**src/rtl/sound_request_arbiter.sv**
```systemverilog
// Fixed-priority arbiter that plays one ROM sound at a time into the codec, advancing once per LR frame.
// Grant one edge after arbitration; preemption aborts via START; a silent gap separates sounds.
module sound_request_arbiter #(
    parameter int NUM_REQ      = 4,
    parameter int IDX_W        = 2,
    parameter int ADDR_W       = 10,
    parameter int SOUND_FRAMES = 1024,
    parameter int GAP_FRAMES   = 16,
    parameter int PREEMPT      = 1
) (
    input  logic               xck_clock,
    input  logic               rst_n,
    input  logic [NUM_REQ-1:0] req,
    input  logic               frame_tick,
    output logic [NUM_REQ-1:0] ack,
    output logic [NUM_REQ-1:0] done,
    output logic               aborted,
    output logic               busy,
    output logic               sound_enable,
    output logic [IDX_W-1:0]   grant_idx,
    output logic [ADDR_W-1:0]  sample_addr
);

    localparam int GAP_W = (GAP_FRAMES > 1) ? $clog2(GAP_FRAMES) : 1;
    localparam logic [GAP_W-1:0]  GAP_LOAD  = GAP_W'((GAP_FRAMES > 0) ? GAP_FRAMES - 1 : 0);
    localparam logic [ADDR_W-1:0] LAST_ADDR = ADDR_W'(SOUND_FRAMES - 1);

    typedef enum logic [1:0] {
        S_IDLE  = 2'd0,
        S_START = 2'd1,
        S_PLAY  = 2'd2,
        S_GAP   = 2'd3
    } state_t;

    state_t              state_q, state_d;
    logic [IDX_W-1:0]    grant_q, grant_d;
    logic [ADDR_W-1:0]   addr_q, addr_d;
    logic [GAP_W-1:0]    gap_q, gap_d;
    logic [NUM_REQ-1:0]  ack_q, ack_d;
    logic [NUM_REQ-1:0]  done_q, done_d;
    logic                aborted_q, aborted_d;
    logic                busy_q, busy_d;
    logic                en_q, en_d;

    logic                any_req;
    logic [IDX_W-1:0]    win_idx;
    logic                preempt_hit;

    // Lowest set index wins; preemption needs a strictly higher-priority request.
    always_comb begin
        any_req     = |req;
        win_idx     = '0;
        preempt_hit = 1'b0;
        for (int i = NUM_REQ - 1; i >= 0; i--) begin
            if (req[i]) begin
                win_idx = IDX_W'(i);
            end
        end
        for (int i = 0; i < NUM_REQ; i++) begin
            if (req[i] && (IDX_W'(i) < grant_q)) begin
                preempt_hit = 1'b1;
            end
        end
        if (PREEMPT == 0) begin
            preempt_hit = 1'b0;
        end
    end

    always_comb begin
        state_d   = state_q;
        grant_d   = grant_q;
        addr_d    = addr_q;
        gap_d     = gap_q;
        ack_d     = '0;
        done_d    = '0;
        aborted_d = 1'b0;
        case (state_q)
            S_IDLE, S_START: begin
                if (any_req) begin
                    grant_d = win_idx;
                    addr_d  = '0;
                    ack_d   = NUM_REQ'(1) << win_idx;
                    state_d = S_PLAY;
                end else begin
                    state_d = S_IDLE;
                end
            end
            S_PLAY: begin
                if (preempt_hit) begin
                    done_d    = NUM_REQ'(1) << grant_q;
                    aborted_d = 1'b1;
                    state_d   = S_START;
                end else if (frame_tick) begin
                    if (addr_q == LAST_ADDR) begin
                        done_d  = NUM_REQ'(1) << grant_q;
                        gap_d   = GAP_LOAD;
                        state_d = (GAP_FRAMES == 0) ? S_IDLE : S_GAP;
                    end else begin
                        addr_d = addr_q + 1'b1;
                    end
                end
            end
            S_GAP: begin
                if (frame_tick) begin
                    if (gap_q == '0) begin
                        state_d = S_IDLE;
                    end else begin
                        gap_d = gap_q - 1'b1;
                    end
                end
            end
            default: state_d = S_IDLE;
        endcase
        // Status outputs follow the next state so they are registered alongside it.
        busy_d = (state_d != S_IDLE);
        en_d   = (state_d == S_PLAY);
    end

    always_ff @(posedge xck_clock or negedge rst_n) begin
        if (!rst_n) begin
            state_q   <= S_IDLE;
            grant_q   <= '0;
            addr_q    <= '0;
            gap_q     <= '0;
            ack_q     <= '0;
            done_q    <= '0;
            aborted_q <= 1'b0;
            busy_q    <= 1'b0;
            en_q      <= 1'b0;
        end else begin
            state_q   <= state_d;
            grant_q   <= grant_d;
            addr_q    <= addr_d;
            gap_q     <= gap_d;
            ack_q     <= ack_d;
            done_q    <= done_d;
            aborted_q <= aborted_d;
            busy_q    <= busy_d;
            en_q      <= en_d;
        end
    end

    assign ack          = ack_q;
    assign done         = done_q;
    assign aborted      = aborted_q;
    assign busy         = busy_q;
    assign sound_enable = en_q;
    assign grant_idx    = grant_q;
    assign sample_addr  = addr_q;

endmodule

```
**config.mk**
```make
export PLATFORM = asap7
export DESIGN_NAME = sound_request_arbiter
export DESIGN_NICKNAME = d
export VERILOG_FILES = /design/src/rtl/sound_request_arbiter.sv
export SDC_FILE = /design/constraint.sdc
export NUM_CORES = 1
export LEC_CHECK = 0
export BUFFER_PORTS_ARGS = -buffer_cell BUFx3_ASAP7_75t_R
export CAP_MARGIN = 0
export CORE_ASPECT_RATIO = 0.8
export CORE_MARGIN = 3
export CORE_UTILIZATION = 58
export CORNER = TC
export CTS_BUF_LIST = BUFx2_ASAP7_75t_R BUFx4_ASAP7_75t_R BUFx8_ASAP7_75t_R
export DETAILED_ROUTE_END_ITERATION = 8
export PLACE_DENSITY = 0.87
export SLEW_MARGIN = 20
export SYNTH_ARGS = -nofsm -noshare
export SYNTH_HDL_FRONTEND = slang
export SYNTH_SLANG_ARGS = --single-unit
```
**constraint.sdc**
```tcl
# times in ps, capacitances in fF
create_clock -name xck_clock -period 315 [get_ports xck_clock]
set_input_delay 15.75 -clock xck_clock [delete_from_list [all_inputs] [get_ports xck_clock]]
set_output_delay 15.75 -clock xck_clock [all_outputs]
set_load 1 [all_outputs]
```
**After elaboration in Yosys (flattened, before gate mapping)**

Index checks and enable logic that the tools add are counted.

- Bits in registers: 29
- Bits of input ports: 7
- Output and inout bits: 23

- Add/sub/neg operators: 2
- $lt $le $gt $ge: 3
- Equality and inequality tests: 12
- Shift-type cells: 2
- Muxes and demuxes: 33
- Reduce and logical (&&, ||, !) cells: 13

Operators by type and width:

| operator | count |
|---|---|
| $mux 4 | 11 |
| $mux 10 | 4 |
| $mux 2 | 10 |
| $pmux 10 s2 | 1 |
| $ne 2x2->1 const B | 7 |
| $add 10x1->10 const B | 1 |
| $eq 10x10->1 const B | 1 |
| $pmux 4 s2 | 1 |
| $shl 1x2->4 const A | 2 |
| $eq 2x2->1 const B | 3 |
| $pmux 2 s3 | 1 |
| $reduce_and 6->1 | 1 |
| $reduce_bool 2->1 | 3 |
| $mux 1 | 5 |
| $reduce_and 5->1 | 1 |
| $logic_not 4->1 | 1 |
| $lt 1x2->1 const A | 2 |
| $reduce_or 4->1 | 1 |
| $sub 4x1->4 const B | 1 |
| $logic_and 1x1->1 | 3 |
| $eq 2x1->1 const B | 1 |
| $logic_not 2->1 | 1 |
| $lt 2x2->1 const A | 1 |
| $reduce_and 2->1 | 1 |
| $reduce_or 2->1 | 1 |

**Depth between registers and ports, before layout**

Gate-level depths: netlist (run 1).

- Depth after elaboration: 8
- Mapped depth: 6
- Mapped depth without buffers: 5

**Least setup slack after synthesis (run 1)**

Ideal clock, no wire load.

- Kind: flip-flop to flip-flop
- From: register addr_q[1], in the netlist sample_addr[1]
- To: register addr_q[7], in the netlist sample_addr[7]
- Setup time: 27.5 ps
- Data arrival time: 275.5 ps
- Path slack: 12.0 ps
- Cell stages (with the launch flop): 7
- Period minus slack after synthesis: 303.0 ps
- Path through: DFFASRHQNx1 OR3x1 BUFx2 OR3x2 OA211x2 OA211x2 OAI22x1

- Word-level cells in the longest chain between the ends: 5
- Elaborated cells on any way between the ends: 8
- Those cells by class: 1 x add/sub; 2 x eq/ne; 4 x mux; 1 x reduce/logical

Ends and longest elaborated chain:

| item | line | RTL |
|---|---|---|
| start: declaration | 37 | `logic [ADDR_W-1:0] addr_q, addr_d;` |
| start signal: assignment | 133 | `addr_q <= addr_d;` |
| $add 10x1->10 | 99 | `addr_d = addr_q + 1'b1;` |
| $mux 10 | 94 | `if (addr_q == LAST_ADDR) begin` |
| $mux 10 | 93 | `end else if (frame_tick) begin` |
| $mux 10 | 89 | `if (preempt_hit) begin` |
| $pmux 10 s2 | 77 | `case (state_q)` |

Several ways; a longest one is shown, not always the timed one. The select of a mux whose other input is x is not followed.
A chain may end at the register's enable or synchronous reset.

**Final worst setup path (run 1)**

- From: register addr_q[7], in the netlist sample_addr[7]
- To: register addr_q[4], in the netlist sample_addr[4]

- Word-level cells in the longest chain between the ends: 3

Ends and longest elaborated chain:

| item | line |
|---|---|
| $eq 10x10->1 | 94 |
| $ne 2x2->1 (no line) | -- |
| $reduce_and 5->1 (no line) | -- |

No other way between the ends.

==> results.toml, run 1 <==
[run]
maxCapViolCount = 0

[routing]
drc = 0
firstDrtPassIters = 4
vias = 1935
avgViaCountPerCell = 6.77
wire_per_inst_um = 1.94
drt_iter0_drc = 58
m4_length_um = 66
wl_m2_um = 173
wl_um = 556
ant_nets = 0
m3WireLength_um = 286
routed.top_layer = "M5"

[floorplanning]
die_width_um = 13.1
floorplan.initialDensity_pct = 61.5
die_h_um = 11.7
die_area_um2 = 153
rows = 20
io_pins = 30
coreArea_um2 = 37.9

[yosys]
synth_area_leaders = "DFFASRHQNx1, INVx1, AND3x1"
yosys_register_bits = 29
avgSynthCellArea_um2 = 0.141
yosysWarnings = 1
ys_top_cells_by_count = "INVx1, DFFASRHQNx1, AND3x1"
synth_flop_cell = "DFFASRHQNx1"
yosysTopAreaCellShare_pct = 47.2
yosysUniqueCellTypes = 29
yosysMostFrequentCell = "INVx1"
synth_top_cell_by_area = "DFFASRHQNx1"
async_flop_share_pct = 100
synthCells = 165
syn_area_um2 = 23.3
ys_seq_area_share_pct = 47.2

[critical_path]
crit_path_end_kind = "register"
rr_worst_depth = 5
critPathArrivalTime_ps = 336
crit_fanout = 6
r2r_end = "sample_addr[4]$_DFFE_PN0P_"
critPathLaunchType = "register"
crit_type = "reg2reg"
rrSetupSlack_ps = 11
r2r_start = "sample_addr[7]$_DFFE_PN0P_"
required_ps = 347

[global_routing]
grt_usage_pct = 4.43
grt_pass1_vias = 1740
grt_overflow = 0
grt_pass1_wl_um = 874
grt_max_degree = 30

[timing]
fin_crit_ps = 304
worst_slew_pin_slew_ps = 123
hold_viol_final = 0
holdWs_ps = 10.4
fmax_ghz = 3.29
skew_ps = 4.90
slew_headroom_pct = 61.5
fin_setup_tns_ps = 0
finalMaxSlewViolations = 0
finalCritPeriodShare_pct = 96.6
setup_viol = 0
rsz0062_at_grt = "false"

[clock_tree]
cts_tree = "built"
cts_root_buf = "BUFx2"
htreeDepth = 2
insertion_delay_ps = 50
cts-buffers-inserted = 5
cts_sinks = 29
postCtsSetupRepairBufs = 0
clock_path_buffers = 2
postCtsResizedCells = 0
cts.clk_slew.worst_paths_ps = 29

[final_layout]
fillers = 177
regArea_um2 = 11.0
multi_input_area_um2 = 10.5
num_antenna_cells = 0
num-nets-final = 252
drive_above_1_share_pct = 38.6
syn_to_final_growth_pct = 29.0

[place]
dp_hpwl_um = 412
gp_congestion = 0.550
io_buffers = 29

[power]
vdd_drop_max_mv = 6.31
leakage_nw = 22.0
power_density_nw_per_um2 = 15400

[min_path]
worstHoldPathType = "in2reg"
holdCritStartpoint = "frame_tick"
worstHoldPathCells = 4
holdPathEnd = "state_q[0]$_DFF_PN0_"

[status]
status = "finished, final reports clean"
final cells by class:
cell class / count / area share (%)
Clock inverter: 2 / 0.388
Multi-Input combinational cell: 97 / 34.8
Clock buffer: 6 / 1.45
Tap cell: 40 / 3.88
Timing Repair Buffer: 50 / 13.9
Sequential cell: 29 / 36.6
Inverter: 33 / 4.80
Tie cell: 29 / 4.22
flip-flops by register name, indices dropped and copies added, names as in the netlist:
name	flops
gap_q	4
grant_idx	2
sample_addr	10
aborted	1
done	4
state_q	2
ack	4
sound_enable	1
busy	1
kinds of logic (layout without fill, tap and decap cells):
| logic type | count (synthesis) | after routing | share of synthesized area [%] |
|---|---|---|---|
| and+or+nand+nor | 53 | 53 | 21.4 |
| AOI/OAI and AO/OA | 43 | 43 | 22.8 |
| buffers and inverters | 38 | 91 | 7.76 |
| DFF | 29 | 29 | 47.2 |
| other | 1 | 29 | 0.188 |
| xor gates and xnor gates | 1 | 1 | 0.688 |
worst max-delay path by stage:
| stage | startpoint | end | slack, ps | depth (start not counted) |
|---|---|---|---|---|
| 2_1_floorplan | sample_addr[1]$_DFFE_PN0P_ | sample_addr[7]$_DFFE_PN0P_ | 12 | 6 |
| 3_3_place_gp | sample_addr[7]$_DFFE_PN0P_ | sample_addr[7]$_DFFE_PN0P_ | 28 | 5 |
| 3_5_place_dp | sample_addr[7]$_DFFE_PN0P_ | sample_addr[0]$_DFFE_PN0P_ | 20 | 5 |
| 4_1_cts | sample_addr[7]$_DFFE_PN0P_ | sample_addr[4]$_DFFE_PN0P_ | 16 | 5 |
| 5_1_grt | sample_addr[7]$_DFFE_PN0P_ | sample_addr[4]$_DFFE_PN0P_ | 6 | 5 |
| 6_report | sample_addr[7]$_DFFE_PN0P_ | sample_addr[4]$_DFFE_PN0P_ | 11 | 5 |
metal layers:
layer	up-vias	GRT usage [%]
M4	30	1.65
M6	0	0
M3	175	9.10
M2	1027	9.17
M7	-	0
M5	0	1.53
M1	703	-
cell usage in the layout, fill, tap and decap left out, types with 2 or more instances in the layout:
master,Yosys,routed
BUFx3,0,37
INVx1,33,33
DFFASRHQNx1,29,29
TIEHIx1,1,29
BUFx2,5,19
AND3x1,13,13
OA21x2,10,10
OA211x2,9,9
OR3x1,7,7
NOR2x1,6,6
NAND2x1,6,6
OR2x2,5,5
OR4x1,5,5
AO21x1,4,4
OAI22x1,4,4
AND2x2,3,3
OAI21x1,3,3
AOI21x1,3,3
OA22x2,3,3
AO221x2,3,3
OR5x1,2,2
AO32x1,2,2
AND4x1,2,2
INVx2,0,2
per-stage QoR:
stage | power [mW] | cells | instance area, um^2 | setup slack (ps) | utilization, %
floorplan | 0.341 | 193 | 24.5 | 12.0 | -
global placement | 0.396 | 265 | 28.6 | 27.6 | 75.3
detailed placement | 0.403 | 265 | 28.6 | 19.8 | 75.3
CTS | 0.461 | 285 | 30.0 | 15.6 | 79.1
global route | 0.481 | 286 | 30.1 | 6.07 | 79.3
finish | 0.464 | 286 | 30.1 | 10.8 | 79.3
critical path: stages, from the launching register on:
cell,delay [ps]
DFFASRHQNx1,74
OR5x1,56
OR3x2,46
OA211x2,45
OAI21x1,21
AO221x2,41
timing repair:
item | in CTS | in global routing
endpoints found under the hold margin | 34 | 1
hold buffers | 12 | 1
endpoints found under the setup margin | 0 | 0
report_power, final:
| group | switching (mW) | internal, mW |
|---|---|---|
| clock network | 0.0373 | 0.0208 |
| logic | 0.134 | 0.122 |
| registers | 0.0234 | 0.127 |
| total | 0.195 | 0.269 |
(Power assumes the default switching activity.)
==> run 2: changes to the inputs <==
Settings changed: RECOVER_POWER set to 50.
==> run 2 against run 1 <==
Combinational power is 2% lower. First-iteration DRC count stayed put. Sequential cell count stayed put. Cell area is 0.53% lower. Die area stayed put. Power is 0.85% lower. Critical path type unchanged. Largest power group unchanged. Highest routed layer unchanged.
==> results.toml, run 2 (synthesis gave the netlist of run 1 again) <==
[status]
status = "finished, final reports clean"

[timing]
finalMaxSlewViolations = 0
fmax_ghz = 3.29
hold_viol_final = 0
worst_slew_pin_slew_ps = 124
finalCritPeriodShare_pct = 96.6
skew_ps = 4.90
fin_setup_tns_ps = 0
setup_viol = 0
fin_crit_ps = 304
slew_headroom_pct = 61.4
rsz0062_at_grt = "false"

[global_routing]
grt_pass1_vias = 1740
grt_pass1_wl_um = 874
grt_max_degree = 30
grt_usage_pct = 4.43
grt_overflow = 0

[final_layout]
post-route-util_pct = 78.9
drive_above_1_share_pct = 38.6
most-common-layout-cells = "INVx1, BUFx2, DFFASRHQNx1, TIEHIx1, BUFx3"
syn_to_final_growth_pct = 28.3
num_antenna_cells = 0
regArea_um2 = 11.0
final_common_cell = "INVx1"
fillers = 182
largest_register_ffs = 10
num-nets-final = 252
multi_input_area_um2 = 10.5

[floorplanning]
die_area_um2 = 153
coreArea_um2 = 37.9
rows = 20
floorplan.initialDensity_pct = 61.5
die_h_um = 11.7
io_pins = 30
die_width_um = 13.1

[power]
vdd_drop_max_mv = 6.28
power_density_nw_per_um2 = 15400
leakage_nw = 21.4

[critical_path]
crit_type = "reg2reg"
path_delay_family = "compound AO/OA/AOI/OAI gates"
required_ps = 347
crit_fanout = 6
cp_slowest_cell = "DFFASRHQNx1"
critPathArrivalTime_ps = 336
critPathLaunchType = "register"
path_buf_inv = 0
path_cells = "OR5x1 -> OR3x2 -> OA211x2 -> OAI21x1 -> AO221x2"
crit_path_end_kind = "register"
rrSetupSlack_ps = 11
slowest_delay_ps = 74

[place]
io_buffers = 29
dp_hpwl_um = 412
gp_congestion = 0.550

[routing]
m4_length_um = 60
m3WireLength_um = 288
wl_m2_um = 178
firstDrtPassIters = 4
wl_um = 557
drc = 0
vias = 1930
wire_per_inst_um = 1.95
avgViaCountPerCell = 6.75
drt_iter0_drc = 58
ant_nets = 0

[clock_tree]
htreeDepth = 2
cts_root_buf = "BUFx2"
cts.clk_slew.worst_paths_ps = 29
cts_sinks = 29
cts_tree = "built"
insertion_delay_ps = 50
clock_path_buffers = 2
cts-buffers-inserted = 5

[min_path]
worstHoldPathType = "in2reg"

[run]
maxCapViolCount = 0
-- run 2: final timing paths --
check	start	end	depth (start not counted)
hold / removal	frame_tick	state_q[0]$_DFF_PN0_	4
min in group asynchronous	rst_n	sound_enable$_DFF_PN0_	3
hold reg to reg	sample_addr[2]$_DFFE_PN0P_	sample_addr[2]$_DFFE_PN0P_	1
max in group asynchronous	rst_n	gap_q[2]$_DFFE_PN0P_	3
setup reg to reg	sample_addr[7]$_DFFE_PN0P_	sample_addr[4]$_DFFE_PN0P_	5
setup / recovery	sample_addr[7]$_DFFE_PN0P_	sample_addr[4]$_DFFE_PN0P_	5
-- run 2: through the flow --
step                hold WS [ps]  area (um^2)  worst slack (ps)  std cells  total power, mW
floorplan                  -5.41         24.5              12.0        193            0.341
global placement            28.7         28.6              27.6        265            0.396
detailed placement          30.0         28.6              19.8        265            0.403
CTS                        0.946         30.0              15.6        285            0.461
global route                8.51         29.9              6.07        286            0.477
finish                      10.4         29.9              10.8        286            0.460
-- run 2: final cells by class --
| cell class | instances | share of cell area [%] |
|---|---|---|
| Multi-Input combinational cell | 97 | 35.0 |
| Sequential cell | 29 | 36.8 |
| Tie cell | 29 | 4.24 |
| Timing Repair Buffer | 50 | 13.5 |
| Clock inverter | 2 | 0.390 |
| Tap cell | 40 | 3.90 |
| Clock buffer | 6 | 1.46 |
| Inverter | 33 | 4.83 |
-- run 2: worst register-to-register path, delay by kind of cell (launching register included) --
family	cells	stage delay [ps]
DFF	1	74
AOI/OAI and AO/OA	3	109
and+or+nand+nor	2	102
-- run 2: what timing repair did --
item | 4_1_cts | 5_1_grt
hold endpoints to repair | 34 | 1
setup endpoints to repair | 0 | 0
setup buffers | 0 | 0
hold buffers | 12 | 1
resized for setup | 0 | 0
-- run 2: per-layer routing --
metal  global-route usage (%)  part of all wire (%)  up-vias
M5                       1.53                   5.2        0
M4                       1.65                    11       30
M6                          0                     0        0
M1                          -                     -      703
M3                       9.10                    52      168
M2                       9.17                    32     1029
M7                          0                     0        -
-- run 2: report_power, final --
part	total, mW	leakage [nW]	switching, mW	internal, mW
Combinational	0.252	16.4	0.134	0.118
Sequential	0.150	4.57	0.0234	0.127
Clock	0.0582	0.512	0.0374	0.0208
Total	0.460	21.4	0.194	0.265
==> run 3: changes to the inputs <==
Settings changed: REMOVE_ABC_BUFFERS set to 1.
==> run 3 against run 2 <==
Worst hold slack worse by 6.7 ps. Cell count stayed put. Global-route usage is 0.14 points lower.
==> results.toml, run 3 (synthesis gave the netlist of run 1 again) <==
[global_routing]
grt_max_degree = 30
grt_pass1_vias = 1713
grt_pass1_wl_um = 848
grt_usage_pct = 4.29
grt_overflow = 0

[timing]
fin_setup_tns_ps = 0
rsz0062_at_grt = "false"
worst_slew_pin_slew_ps = 124
slew_headroom_pct = 61.4
finalCritPeriodShare_pct = 94.3
setup_viol = 0
holdWs_ps = 3.64
skew_ps = 3.68
hold_viol_final = 0
fin_crit_ps = 297
finalMaxSlewViolations = 0
fmax_ghz = 3.36

[floorplanning]
die_width_um = 13.1
die_area_um2 = 153
coreArea_um2 = 37.9
floorplan.initialDensity_pct = 61.5
rows = 20
die_h_um = 11.7
io_pins = 30

[final_layout]
stdcell_count = 286
drive_above_1_share_pct = 38.6
regArea_um2 = 11.0
syn_to_final_growth_pct = 28.5
multi_input_area_um2 = 10.5
fillers = 175
num-nets-final = 252
largest_register_ffs = 10
num_antenna_cells = 0
most-common-layout-cells = "INVx1, BUFx2, DFFASRHQNx1, TIEHIx1, BUFx3"
final_common_cell = "INVx1"

[min_path]
worstHoldPathType = "in2reg"

[critical_path]
cp_slowest_cell = "DFFASRHQNx1"
path_delay_family = "compound AO/OA/AOI/OAI gates"
crit_path_end_kind = "register"
slowest_delay_ps = 73
critPathLaunchType = "register"
path_buf_inv = 0
rrSetupSlack_ps = 18
crit_fanout = 6
path_cells = "OR5x1 -> OR3x2 -> OA211x2 -> OAI21x1 -> AO221x2"
required_ps = 347
critPathArrivalTime_ps = 329
crit_type = "reg2reg"

[clock_tree]
cts-buffers-inserted = 5
cts_tree = "built"
cts.clk_slew.worst_paths_ps = 26
clock_path_buffers = 2
cts_root_buf = "BUFx2"
postCtsSetupRepairBufs = 0
insertion_delay_ps = 49
htreeDepth = 2
cts_sinks = 29

[routing]
wl_um = 531
firstDrtPassIters = 4
avgViaCountPerCell = 6.64
ant_nets = 0
m4_length_um = 69
wire_per_inst_um = 1.86
vias = 1900
routed.top_layer = "M5"
wl_m2_um = 168
drc = 0
m3WireLength_um = 273
drt_iter0_drc = 64

[place]
numPlacedInstances = 265
dp_hpwl_um = 401
io_buffers = 29
gp_congestion = 0.556

[power]
vdd_drop_max_mv = 5.63
power_density_nw_per_um2 = 15400
leakage_nw = 21.5
total_power_uw = 461

[run]
maxCapViolCount = 0

[status]
status = "finished, final reports clean"
## run 3: worst paths after layout
| kind | cells past startpoint | endpoint | start |
|---|---|---|---|
| max | 5 | sample_addr[5]$_DFFE_PN0P_ | sample_addr[7]$_DFFE_PN0P_ |
| min | 3 | ack[0]$_DFF_PN0_ | req[0] |
| max reg2reg | 5 | sample_addr[5]$_DFFE_PN0P_ | sample_addr[7]$_DFFE_PN0P_ |
| min reg2reg | 1 | sample_addr[2]$_DFFE_PN0P_ | sample_addr[2]$_DFFE_PN0P_ |
| max in group asynchronous | 3 | sample_addr[6]$_DFFE_PN0P_ | rst_n |
| min in group asynchronous | 3 | ack[3]$_DFF_PN0_ | rst_n |
## run 3: worst register-to-register path, stage delays in order, from the launching register on
cell and delay, ps:
DFFASRHQNx1 73, OR5x1 56, OR3x2 45, OA211x2 44, OAI21x1 20, AO221x2 41
## run 3: routing by layer
metal,up-vias,global-route usage (%)
M2,1000,8.72
M4,29,1.80
M1,703,-
M7,-,0
M5,0,1.35
M3,168,8.90
M6,0,0
## run 3: metrics by stage
| stage | setup slack (ps) | utilization [%] | area [um^2] |
|---|---|---|---|
| global placement | 27.3 | 75.3 | 28.6 |
| global route | 12.4 | 79.0 | 29.9 |
| CTS | 20.7 | 79.4 | 30.1 |
| finish | 17.8 | 79.0 | 29.9 |
| detailed placement | 24.7 | 75.3 | 28.6 |
| floorplan | 10.7 | - | 24.2 |
## run 3: power breakdown
group          total, mW  internal, mW  switching (mW)
logic              0.254         0.119           0.135
clock network     0.0598        0.0253          0.0345
registers          0.147         0.127          0.0203
total              0.461         0.271           0.190
## run 3: area by class of cell
type                       count  area share (%)
clock buffer                   8            1.95
multi-input combinational     97            34.9
inverter                      33            4.82
sequential                    29            36.7
timing repair buffer          50            13.5
tie                           29            4.24
tap                           40            3.89
## run 3: timing repair
item,CTS,global route
endpoints found under the hold margin,34,0
hold buffers,13,0
gates resized for setup,0,0
